## src/rtl/maq_hm.sv

```systemverilog
// maq_hm: minutes/hours stage of the clock.
//
// Keeps HH:MM in BCD, 00:00..23:59. It advances on the rising edge of the minute carry
// from the seconds stage. Two buttons drive a time-set machine: RUN -> SET_H -> SET_M -> RUN.
// Blink enables for the display are derived from a phase counter that runs only while setting.
// A one-cycle day-carry pulse follows the 23:59 -> 00:00 run rollover.
//
// Ports:
//   clk                system clock, rising edge
//   rst                synchronous active-high reset
//   incrementa_minuto  minute carry (level, high while seconds = 59)
//   btn_modo           debounced mode button, asynchronous to clk
//   btn_inc            debounced increment button, asynchronous to clk
//   bcd_m_lsd/msd      minutes units (0..9) / tens (0..5)
//   bcd_h_lsd/msd      hours units (0..9) / tens (0..2)
//   modo               00 RUN, 01 SET_H, 10 SET_M
//   pisca_h/pisca_m    1 = digit group visible (blanked on the low blink phase while edited)
//   incrementa_dia     one-cycle day carry
module maq_hm #(
  parameter int unsigned PISCA_DIV = 25_000_000
) (
  input  logic       clk,
  input  logic       rst,
  input  logic       incrementa_minuto,
  input  logic       btn_modo,
  input  logic       btn_inc,
  output logic [3:0] bcd_m_lsd,
  output logic [2:0] bcd_m_msd,
  output logic [3:0] bcd_h_lsd,
  output logic [1:0] bcd_h_msd,
  output logic [1:0] modo,
  output logic       pisca_h,
  output logic       pisca_m,
  output logic       incrementa_dia
);

  localparam int unsigned CntW = (PISCA_DIV > 1) ? $clog2(PISCA_DIV) : 1;
  localparam logic [CntW-1:0] CntMax = CntW'(PISCA_DIV - 1);

  typedef enum logic [1:0] {
    StRun  = 2'b00,
    StSetH = 2'b01,
    StSetM = 2'b10
  } mode_e;

  mode_e         mode_q, mode_d;
  logic          c_prev_q;
  logic          modo_s1_q, modo_s2_q, modo_prev_q;
  logic          inc_s1_q, inc_s2_q, inc_prev_q;
  logic [3:0]    m_lsd_q, m_lsd_d;
  logic [2:0]    m_msd_q, m_msd_d;
  logic [3:0]    h_lsd_q, h_lsd_d;
  logic [1:0]    h_msd_q, h_msd_d;
  logic          dia_q, dia_d;
  logic [CntW-1:0] cnt_q, cnt_d;
  logic          phase_q, phase_d;
  logic          pisca_h_q, pisca_h_d;
  logic          pisca_m_q, pisca_m_d;

  logic          rise_c, rise_modo, rise_inc;
  logic          m_wrap, h_wrap;
  logic [3:0]    m_lsd_inc, h_lsd_inc;
  logic [2:0]    m_msd_inc;
  logic [1:0]    h_msd_inc;

  // The carry is already synchronous to clk, so it acts on the same edge it rises.
  assign rise_c    = incrementa_minuto & ~c_prev_q;
  assign rise_modo = modo_s2_q & ~modo_prev_q;
  assign rise_inc  = inc_s2_q & ~inc_prev_q;

  // Incremented time values. Minutes wrap 59 -> 00 and hours wrap 23 -> 00.
  always_comb begin
    m_wrap    = (m_lsd_q == 4'd9) && (m_msd_q == 3'd5);
    m_lsd_inc = m_lsd_q + 4'd1;
    m_msd_inc = m_msd_q;
    if (m_lsd_q == 4'd9) begin
      m_lsd_inc = 4'd0;
      m_msd_inc = m_wrap ? 3'd0 : m_msd_q + 3'd1;
    end

    h_wrap    = (h_msd_q == 2'd2) && (h_lsd_q == 4'd3);
    h_lsd_inc = h_lsd_q + 4'd1;
    h_msd_inc = h_msd_q;
    if (h_wrap) begin
      h_lsd_inc = 4'd0;
      h_msd_inc = 2'd0;
    end else if (h_lsd_q == 4'd9) begin
      h_lsd_inc = 4'd0;
      h_msd_inc = h_msd_q + 2'd1;
    end
  end

  // Mode machine and time update.
  always_comb begin
    mode_d  = mode_q;
    m_lsd_d = m_lsd_q;
    m_msd_d = m_msd_q;
    h_lsd_d = h_lsd_q;
    h_msd_d = h_msd_q;
    dia_d   = 1'b0;
    case (mode_q)
      StRun: begin
        // A carry coinciding with a mode press is still counted.
        if (rise_c) begin
          m_lsd_d = m_lsd_inc;
          m_msd_d = m_msd_inc;
          if (m_wrap) begin
            h_lsd_d = h_lsd_inc;
            h_msd_d = h_msd_inc;
            dia_d   = h_wrap;
          end
        end
        if (rise_modo) mode_d = StSetH;
      end
      StSetH: begin
        // Mode wins over a simultaneous increment.
        if (rise_modo) begin
          mode_d = StSetM;
        end else if (rise_inc) begin
          h_lsd_d = h_lsd_inc;
          h_msd_d = h_msd_inc;
        end
      end
      StSetM: begin
        if (rise_modo) begin
          mode_d = StRun;
        end else if (rise_inc) begin
          m_lsd_d = m_lsd_inc;
          m_msd_d = m_msd_inc;
        end
      end
      default: mode_d = StRun;
    endcase
  end

  // Blink phase: restarts visible on every mode change, free-runs only while setting.
  always_comb begin
    cnt_d   = cnt_q;
    phase_d = phase_q;
    if (mode_d != mode_q) begin
      cnt_d   = '0;
      phase_d = 1'b1;
    end else if (mode_q != StRun) begin
      if (cnt_q == CntMax) begin
        cnt_d   = '0;
        phase_d = ~phase_q;
      end else begin
        cnt_d = cnt_q + CntW'(1);
      end
    end else begin
      cnt_d   = '0;
      phase_d = 1'b1;
    end
    pisca_h_d = (mode_d != StSetH) | phase_d;
    pisca_m_d = (mode_d != StSetM) | phase_d;
  end

  always_ff @(posedge clk) begin
    if (rst) begin
      mode_q      <= StRun;
      c_prev_q    <= 1'b0;
      modo_s1_q   <= 1'b0;
      modo_s2_q   <= 1'b0;
      modo_prev_q <= 1'b0;
      inc_s1_q    <= 1'b0;
      inc_s2_q    <= 1'b0;
      inc_prev_q  <= 1'b0;
      m_lsd_q     <= 4'd0;
      m_msd_q     <= 3'd0;
      h_lsd_q     <= 4'd0;
      h_msd_q     <= 2'd0;
      dia_q       <= 1'b0;
      cnt_q       <= '0;
      phase_q     <= 1'b1;
      pisca_h_q   <= 1'b1;
      pisca_m_q   <= 1'b1;
    end else begin
      mode_q      <= mode_d;
      c_prev_q    <= incrementa_minuto;
      modo_s1_q   <= btn_modo;
      modo_s2_q   <= modo_s1_q;
      modo_prev_q <= modo_s2_q;
      inc_s1_q    <= btn_inc;
      inc_s2_q    <= inc_s1_q;
      inc_prev_q  <= inc_s2_q;
      m_lsd_q     <= m_lsd_d;
      m_msd_q     <= m_msd_d;
      h_lsd_q     <= h_lsd_d;
      h_msd_q     <= h_msd_d;
      dia_q       <= dia_d;
      cnt_q       <= cnt_d;
      phase_q     <= phase_d;
      pisca_h_q   <= pisca_h_d;
      pisca_m_q   <= pisca_m_d;
    end
  end

  assign bcd_m_lsd      = m_lsd_q;
  assign bcd_m_msd      = m_msd_q;
  assign bcd_h_lsd      = h_lsd_q;
  assign bcd_h_msd      = h_msd_q;
  assign modo           = mode_q;
  assign pisca_h        = pisca_h_q;
  assign pisca_m        = pisca_m_q;
  assign incrementa_dia = dia_q;

endmodule

```

## config.mk

```make
export PLATFORM = ihp-sg13g2
export DESIGN_NAME = maq_hm
export DESIGN_NICKNAME = d
export VERILOG_FILES = /design/src/rtl/maq_hm.sv
export SDC_FILE = /design/constraint.sdc
export NUM_CORES = 1
export LEC_CHECK = 0
export ABC_AREA = 0
export BUFFER_PORTS_ARGS = -buffer_cell sg13g2_buf_2
export CAP_MARGIN = 25
export CORE_MARGIN = 20
export CORE_UTILIZATION = 58
export CTS_BUF_LIST = sg13g2_buf_4
export CTS_CLUSTER_SIZE = 4
export DETAILED_ROUTE_END_ITERATION = 8
export GPL_TIMING_DRIVEN = 0
export PLACE_DENSITY_LB_ADDON = 0.08
export SLEW_MARGIN = 30
export SYNTH_ARGS = -nofsm -noshare
export SYNTH_HDL_FRONTEND = slang
export SYNTH_SLANG_ARGS = --single-unit
```

## constraint.sdc

```tcl
create_clock -name clk -period 2.7 [get_ports clk]
set_input_delay 0.405 -clock clk [delete_from_list [all_inputs] [get_ports clk]]
set_output_delay 0.405 -clock clk [all_outputs]
set_load 0.01 [all_outputs]
```

==> reports/qor.csv, run 1 <==
metric,value,unit
status,"complete, no violations",
Synth top area share,53.1,%
fmax,523,MHz
skew final,0.00338,ns
Synth Flop Type,dfrbpq_1,
Initial Utilization,60.3,%
register area share after synthesis,53.1,%
Cell Pwr Density,251,nW/µm²
CP required,2.81,ns
Crit-path slowest cell,dfrbpq_1,
vias per inst,5.23,
CP max stage delay,0.23,ns
setup TNS,0,ns
largest net degree at the start of global routing,9,
GRT Util Overall,5.89,%
Crit Path Category,flop to flop,
Port Buffer Count,21,
DR pass1 iterations,4,
first-pass GRT wire length,11500,µm
DRT antenna net count,0,
routability cong.,0.497,
WL per Instance,18.8,µm
crit path max fanout,8,
r2r worst-path depth,12,
arrival time at the worst endpoint,2.03,ns
share of cells above drive strength 1,12.3,%
WL Metal4,97,µm
"most used cell, CP",buf_1,
hold path depth,1,
DRT Metal2 WL,4140,µm
Mean Syn Cell Area,17.3,µm²
#FFs+latches synth,51,
Final Hold Fails,0,
commonest cells in the netlist,"51 x dfrbpq_1, 37 x nor2_1, 18 x nand2_1, 18 x xor2_1",
die area,16900,µm²
HPWL Detailed,5250,µm
FILL cells,361,
gr ovfl total,0,
R2R Path Start,cnt_q[11],
top post-synthesis cells by area,"dfrbpq_1 53%, nor2_1 5.7%, xor2_1 5.5%, a21oi_1 3.3%, nand3_1 3.3%",
H-tree Lvls,3,
Max-Cap Viols,0,
max-fanout violation count,0,
"IR drop worst, VDD",0.00361,V
CTS resizes,0,
CP startpoint kind,flop,
CTS Root Cell,buf_4,
Total Power,1380,µW
worst min path class,flop to flop,
CP cell instances,and4_1 > buf_2 > buf_1 > and2_1 > buf_2 > nand4_1 > nand2b_1 > buf_4 > buf_1 > buf_4 > buf_1 > nor2_1,
CTS sink count,51,
clock-pin slew of the registers on the worst-case setup and hold paths,0.05,ns
final setup vio count,0,
Crit. End Element,flop,
max_slew headroom,84.0,%
core box area,7800,µm²
Syn Inst Count,272,
min cycle time layout,1.91,ns
fin. max-slew vios,0,
synthesized area,4710,µm²
# diodes,0,
total CTS buffers,9,
DR iter-0 viols,118,
largest area contributor in the netlist,dfrbpq_1,
vias in the first global route,1974,
r2r endpoint,cnt_q[2],
initial antenna violation count,0,
leakage,0.167,µW
unrepaired setup endpoints after global routing,false,
Post-CTS Setup Bufs,0,
area delta synth->final,16.6,%
Die X-Extent,130,µm
Metal3 wire len,2660,µm
total wire length,6890,µm
Cell variety after synth,30,
flop2flop setup slack,0.79,ns
Min-Delay Endpoint,modo_s2_q,
Skew-Pair Late Insertion Delay,0.23,ns
Well-Tap Cells,0,
worst slew pin tran,0.402,ns
fin crit share,70.9,%
CTS tree,built,
fin nets,369,
vias,1919,
Remaining DRCs,0,
Die H,130,µm
CTS Buffer Depth,2,
Hold Crit Start,modo_s1_q,
CTS Hold Bufs,0,
io pins,23,
Yosys warnings,1,
row count,23,
"count leader, synth",dfrbpq_1,
## through the flow
| stage | area (µm²) | utilization, % | setup slack, ns | hold slack, ns | std cells |
|---|---|---|---|---|---|
| 3_5_place_dp | 5330 | 68.4 | 0.819 | 0.252 | 353 |
| 6_report | 5490 | 70.4 | 0.786 | 0.264 | 367 |
| 3_3_place_gp | 5260 | 67.4 | 1.16 | 0.251 | 343 |
| 5_1_grt | 5490 | 70.4 | 0.601 | 0.274 | 367 |
| 2_1_floorplan | 5070 | - | 1.38 | 0.246 | 322 |
| 4_1_cts | 5490 | 70.4 | 0.773 | 0.267 | 367 |
## sequential cells by signal, indices dropped and copies added, names as in the netlist
| register | flops |
|---|---|
| bcd_h_lsd | 4 |
| bcd_h_msd | 2 |
| bcd_m_lsd | 4 |
| bcd_m_msd | 3 |
| c_prev_q | 1 |
| cnt_q | 25 |
| inc_prev_q | 1 |
| inc_s1_q | 1 |
| inc_s2_q | 1 |
| incrementa_dia | 1 |
| modo | 2 |
| modo_prev_q | 1 |
| modo_s1_q | 1 |
| modo_s2_q | 1 |
| phase_q | 1 |
| pisca_h | 1 |
| pisca_m | 1 |
## cell type report
| type | count | area (µm²) | share of cell area (%) |
|---|---|---|---|
| Sequential cell | 51 | 2500 | 45.5 |
| Tie cell | 51 | 370 | 6.74 |
| Clock buffer | 9 | 131 | 2.38 |
| Timing Repair Buffer | 31 | 263 | 4.79 |
| Inverter | 13 | 70.8 | 1.29 |
| Clock inverter | 5 | 27.2 | 0.496 |
| Buffer | 11 | 143 | 2.61 |
| Multi-Input combinational cell | 196 | 1990 | 36.2 |
## how the worst max path moves through the flow
stage                            startpoint           end  slack [ns]  cells after the start
final                             cnt_q[11]      cnt_q[2]        0.79                     12
after global routing              cnt_q[12]      cnt_q[2]        0.60                     12
after CTS                         cnt_q[12]      cnt_q[2]        0.77                     12
after detailed placement          cnt_q[11]      cnt_q[3]        0.82                     12
after global placement    incrementa_minuto  bcd_h_msd[1]        1.16                      6
after floorplan           incrementa_minuto  bcd_h_msd[1]        1.38                      5
## logic make-up (layout without fill, tap and decap cells)
| family | count (synthesis) | count (layout) | share of synthesized area, % |
|---|---|---|---|
| flops | 51 | 51 | 53.1 |
| other cells | 1 | 51 | 0.154 |
| mux | 4 | 4 | 1.58 |
| compound gates | 28 | 28 | 6.09 |
| buf+inv | 24 | 69 | 4.55 |
| simple gates | 138 | 138 | 26.6 |
| xor+xnor | 26 | 26 | 8.02 |
## metal layers
metal / vias to the layer above / share of wire [%] / global-route usage [%]
Metal3: 27 / 39 / 8.27
Metal4: 0 / 1.4 / 0
Metal1: 1101 / - / -
Metal5: - / 0 / 0
Metal2: 791 / 60 / 16.4
## placed cells by master (no fill, tap or decap), types with 4 or more instances in the layout
cell,instances
nor3_1,9
nand2b_1,13
buf_2,23
buf_4,15
nand3_1,17
nand2_1,18
nor4_1,4
buf_1,12
dfrbpq_1,51
tiehi,51
nor2b_1,13
nor2_1,37
inv_1,18
a21oi_1,17
xor2_1,18
xnor2_1,8
nand4_1,14
## critical path, delay by kind of cell (launching register included)
| kind | cells | cell delay (ns) |
|---|---|---|
| DFF | 1 | 0.23 |
| and+or+nand+nor | 5 | 0.63 |
| buffers and inverters | 7 | 0.93 |
## power by group
| part | internal (µW) | switching (µW) | total, µW |
|---|---|---|---|
| Combinational | 22.8 | 32.6 | 55.4 |
| Sequential | 1020 | 4.45 | 1030 |
| Clock | 128 | 164 | 293 |
| Total | 1180 | 201 | 1380 |
Power figures use the tool's default switching activity.
==> run 2: changes to the inputs <==
==> constraint.sdc (replaced) <==
create_clock -name clk -period 1.88 [get_ports clk]
set_input_delay 0.282 -clock clk [delete_from_list [all_inputs] [get_ports clk]]
set_output_delay 0.282 -clock clk [all_outputs]
set_load 0.01 [all_outputs]
==> reports/qor.csv, run 2 (synthesis results as in run 1) <==
metric,value,unit
CTS sink count,51,
Die X-Extent,130,µm
Die H,130,µm
row count,23,
gr ovfl total,0,
H-tree Lvls,3,
max_slew headroom,83.9,%
total CTS buffers,9,
initial antenna violation count,0,
hold path depth,2,
most frequent cells in the layout,"51 x dfrbpq_1, 51 x tiehi, 37 x nor2_1",
routability cong.,0.497,
max reg flops,25,
clock-pin slew of the registers on the worst-case setup and hold paths,0.05,ns
Skew-Pair Late Insertion Delay,0.23,ns
first-pass GRT wire length,11500,µm
leakage,0.168,µW
Crit. End Element,flop,
Total Power,1980,µW
area delta synth->final,16.8,%
# diodes,0,
Top reg by flops,cnt_q,
fmax,586,MHz
CTS Root Cell,buf_4,
final worst setup slack,0.173,ns
FILL cells,358,
WL per Instance,18.8,µm
Crit Path Category,flop to flop,
DRT antenna net count,0,
CP required,2.00,ns
HPWL Detailed,5250,µm
die area,16900,µm²
worst min path class,input port to flop,
Finished Layout Cells,367,
io pins,23,
top sig layer,Metal4,
Initial Utilization,60.3,%
final setup vio count,0,
Port Buffer Count,21,
r2r worst-path depth,12,
unrepaired setup endpoints after global routing,false,
"IR drop worst, VDD",0.00518,V
Cell Pwr Density,360,nW/µm²
max-fanout violation count,0,
Metal3 wire len,2700,µm
arrival time at the worst endpoint,1.83,ns
core box area,7800,µm²
finished layout cell area,5500,µm²
total wire length,6890,µm
Setup WS pre-CTS,-0.000645,ns
DRT Metal2 WL,4100,µm
Placed Area,5330,µm²
DR iter-0 viols,106,
largest net degree at the start of global routing,9,
vias in the first global route,1972,
worst slew pin tran,0.403,ns
skew final,0.00339,ns
fin. max-slew vios,0,
fin nets,369,
status,"complete, no violations",
fin crit share,90.8,%
crit path max fanout,8,
Remaining DRCs,0,
vias,1931,
share of cells above drive strength 1,13.1,%
CTS Buffer Depth,2,
Well-Tap Cells,0,
DR pass1 iterations,4,
utilization after layout,70.4,%
Max-Cap Viols,0,
CTS Hold Bufs,0,
Final Hold Fails,0,
vias per inst,5.26,
CTS tree,built,
placed cell count,353,
CP startpoint kind,flop,
WL Metal4,91,µm
GRT Util Overall,5.88,%
min cycle time layout,1.71,ns
[run 2: area by class of cell]
type,instances,area (µm²),share of cell area [%]
Clock buffer,9,131,2.38
Tie cell,51,370,6.73
Timing Repair Buffer,31,269,4.88
Buffer,11,143,2.61
Multi-Input combinational cell,196,1990,36.2
Sequential cell,51,2500,45.4
Inverter,13,70.8,1.29
Clock inverter,5,27.2,0.495
[run 2: metal layers]
metal | global-route usage, % | up-vias
Metal1 | - | 1101
Metal2 | 16.4 | 801
Metal3 | 8.25 | 29
Metal5 | 0 | -
Metal4 | 0 | 0
[run 2: repair_timing]
action	CTS	global route
setup buffers	0	0
gates resized for setup	1	2
hold endpoints to repair	0	0
setup endpoints to repair	8	8
[run 2: worst max-delay path: stages, from the launching register on]
cell and delay, ns:
dfrbpq_1 0.23, and4_1 0.16, buf_2 0.08, buf_2 0.12, and2_1 0.10, buf_2 0.10, nand4_1 0.19, nand2b_1 0.09
buf_4 0.11, buf_2 0.12, buf_4 0.12, buf_2 0.12, nor2_1 0.06
[run 2: path summary, 6_finish.rpt]
check	startpoint	endpoint	slack (ns)
worst max register to register	cnt_q[11]	cnt_q[2]	0.17
worst max-delay path	cnt_q[11]	cnt_q[2]	0.17
worst min register to register	modo_s1_q	modo_s2_q	0.26
worst min-delay path	btn_inc	inc_s1_q	0.20
[run 2: per-stage QoR]
stage          hold slack [ns]   TNS (ns)
6_report                 0.196          0
2_1_floorplan            0.246          0
3_3_place_gp             0.251          0
4_1_cts                  0.182          0
5_1_grt                  0.169          0
3_5_place_dp             0.252  -0.000645
[run 2: power by group]
group	internal, µW	switching, µW
Sequential	1470	6.39
Combinational	33.1	46.8
Clock	184	236
Total	1690	289
==> run 3: changes to the inputs <==
==> constraint.sdc (replaced) <==
create_clock -name clk -period 1.8 [get_ports clk]
set_input_delay 0.27 -clock clk [delete_from_list [all_inputs] [get_ports clk]]
set_output_delay 0.27 -clock clk [all_outputs]
set_load 0.01 [all_outputs]
==> reports/qor.csv, run 3 (synthesis results as in run 1) <==
metric,value,unit
fin. max-slew vios,0,
Port Buffer Count,21,
CTS Root Cell,buf_4,
routability cong.,0.497,
max_slew headroom,83.9,%
min cycle time layout,1.65,ns
status,"complete, no violations",
r2r endpoint,cnt_q[2],
Skew-Pair Late Insertion Delay,0.24,ns
placed cell count,353,
io pins,23,
flop2flop setup slack,0.15,ns
gr ovfl total,0,
setup TNS,0,ns
fin crit share,91.8,%
WL per Instance,18.7,µm
CTS Buffer Depth,2,
initial antenna violation count,0,
Well-Tap Cells,0,
Hold Crit Start,btn_inc,
arrival time at the worst endpoint,1.77,ns
Die H,130,µm
Multi-input gate area,1990,µm²
"IR drop worst, VDD",0.00543,V
most frequent cells in the layout,"51 x dfrbpq_1, 51 x tiehi, 37 x nor2_1",
DR iter-0 viols,110,
GRT Util Overall,5.89,%
max reg flops,25,
total CTS buffers,9,
switching power,303,µW
Crit. End Element,flop,
FILL cells,356,
hold path depth,2,
Crit Path Category,flop to flop,
Initial Utilization,60.3,%
share of cells above drive strength 1,12.9,%
die area,16900,µm²
Top reg by flops,cnt_q,
Remaining DRCs,0,
leakage,0.166,µW
vias,1939,
worst slew pin tran,0.404,ns
HPWL Detailed,5250,µm
row count,23,
register area,2500,µm²
CTS Hold Bufs,0,
final hold slack,0.183,ns
Logic pwr share,4.1,%
unrepaired setup endpoints after global routing,false,
Finished Layout Cells,372,
CTS sink count,51,
global routing usage on Metal4,0,%
max-fanout violation count,0,
core box area,7800,µm²
utilization after layout,70.9,%
r2r worst-path depth,12,
clock power share,21.3,%
sequential share of power,74.6,%
crit path max fanout,8,
switching part of the total,14.7,%
Min-Delay Endpoint,inc_s1_q,
DRT antenna net count,0,
largest net degree at the start of global routing,9,
CTS tree,built,
worst min path class,input port to flop,
total wire length,6960,µm
Final Hold Fails,0,
fin nets,374,
R2R Path Start,cnt_q[11],
area delta synth->final,17.5,%
CP startpoint kind,flop,
DR pass1 iterations,4,
Die X-Extent,130,µm
GRT Metal3 Usage,8.25,%
clock-pin slew of the registers on the worst-case setup and hold paths,0.05,ns
vias per inst,5.21,
Cell Pwr Density,374,nW/µm²
fmax,605,MHz
# diodes,0,
"Most Used Layer, Global Route",Metal2,
final setup vio count,0,
Metal2 Track Usage GR,16.4,%
H-tree Lvls,3,
first-pass GRT wire length,11500,µm
Int Pwr,1760,µW
CP required,1.92,ns
skew final,0.00395,ns
Max-Cap Viols,0,
vias in the first global route,1976,
## run 3: how the worst max path moves through the flow
stage | start | to
2_1_floorplan | bcd_m_lsd[3] | bcd_h_msd[1]
3_3_place_gp | bcd_m_lsd[3] | bcd_h_msd[1]
3_5_place_dp | cnt_q[11] | cnt_q[3]
4_1_cts | cnt_q[12] | cnt_q[2]
5_1_grt | cnt_q[12] | cnt_q[2]
6_report | cnt_q[11] | cnt_q[2]
## run 3: power by group through the flow
stage / Combinational, µW / Sequential [µW] / Clock [µW]
3_5_place_dp: 82.0 / 1560 / 0
5_1_grt: 95.2 / 1540 / 502
6_report: 84.8 / 1540 / 440
4_1_cts: 82.6 / 1540 / 461
2_1_floorplan: 57.4 / 1560 / 0
3_3_place_gp: 76.9 / 1560 / 0
## run 3: final cells by class
type	count	area share, %
buffer	11	2.59
clock buffer	9	2.36
clock inverter	5	0.492
inverter	13	1.28
multi-input combinational	196	35.9
sequential	51	45.1
tie	51	6.69
timing repair buffer	36	5.51
## run 3: timing repair
action	CTS	global route
setup buffers	0	5
endpoints found under the setup margin	8	8
pin swaps	0	2
resized for setup	2	1
## run 3: per-stage QoR
step                setup WS [ns]  power, µW  cell area (µm²)
floorplan                   0.558       1620             5070
global placement            0.342       1640             5260
detailed placement        -0.0806       1650             5330
CTS                        0.0247       2080             5500
global route              0.00819       2140             5530
finish                      0.147       2070             5530
## run 3: critical path: stages, from the launching register on
cell and delay (ns):
dfrbpq_1 0.23, and4_1 0.16, buf_2 0.08, buf_2 0.12
and2_1 0.10, buf_2 0.10, nand4_1 0.14, nand2b_1 0.08
buf_4 0.11, buf_2 0.13, buf_4 0.12, buf_2 0.12
nor2_1 0.06
## run 3: routing by layer
metal   routed length [µm]  vias to the layer above  share of wire [%]
Metal5                   0                        -                  0
Metal3                2690                       19                 39
Metal2                4190                      810                 60
Metal1                   -                     1110                  -
Metal4                  84                        0                1.2
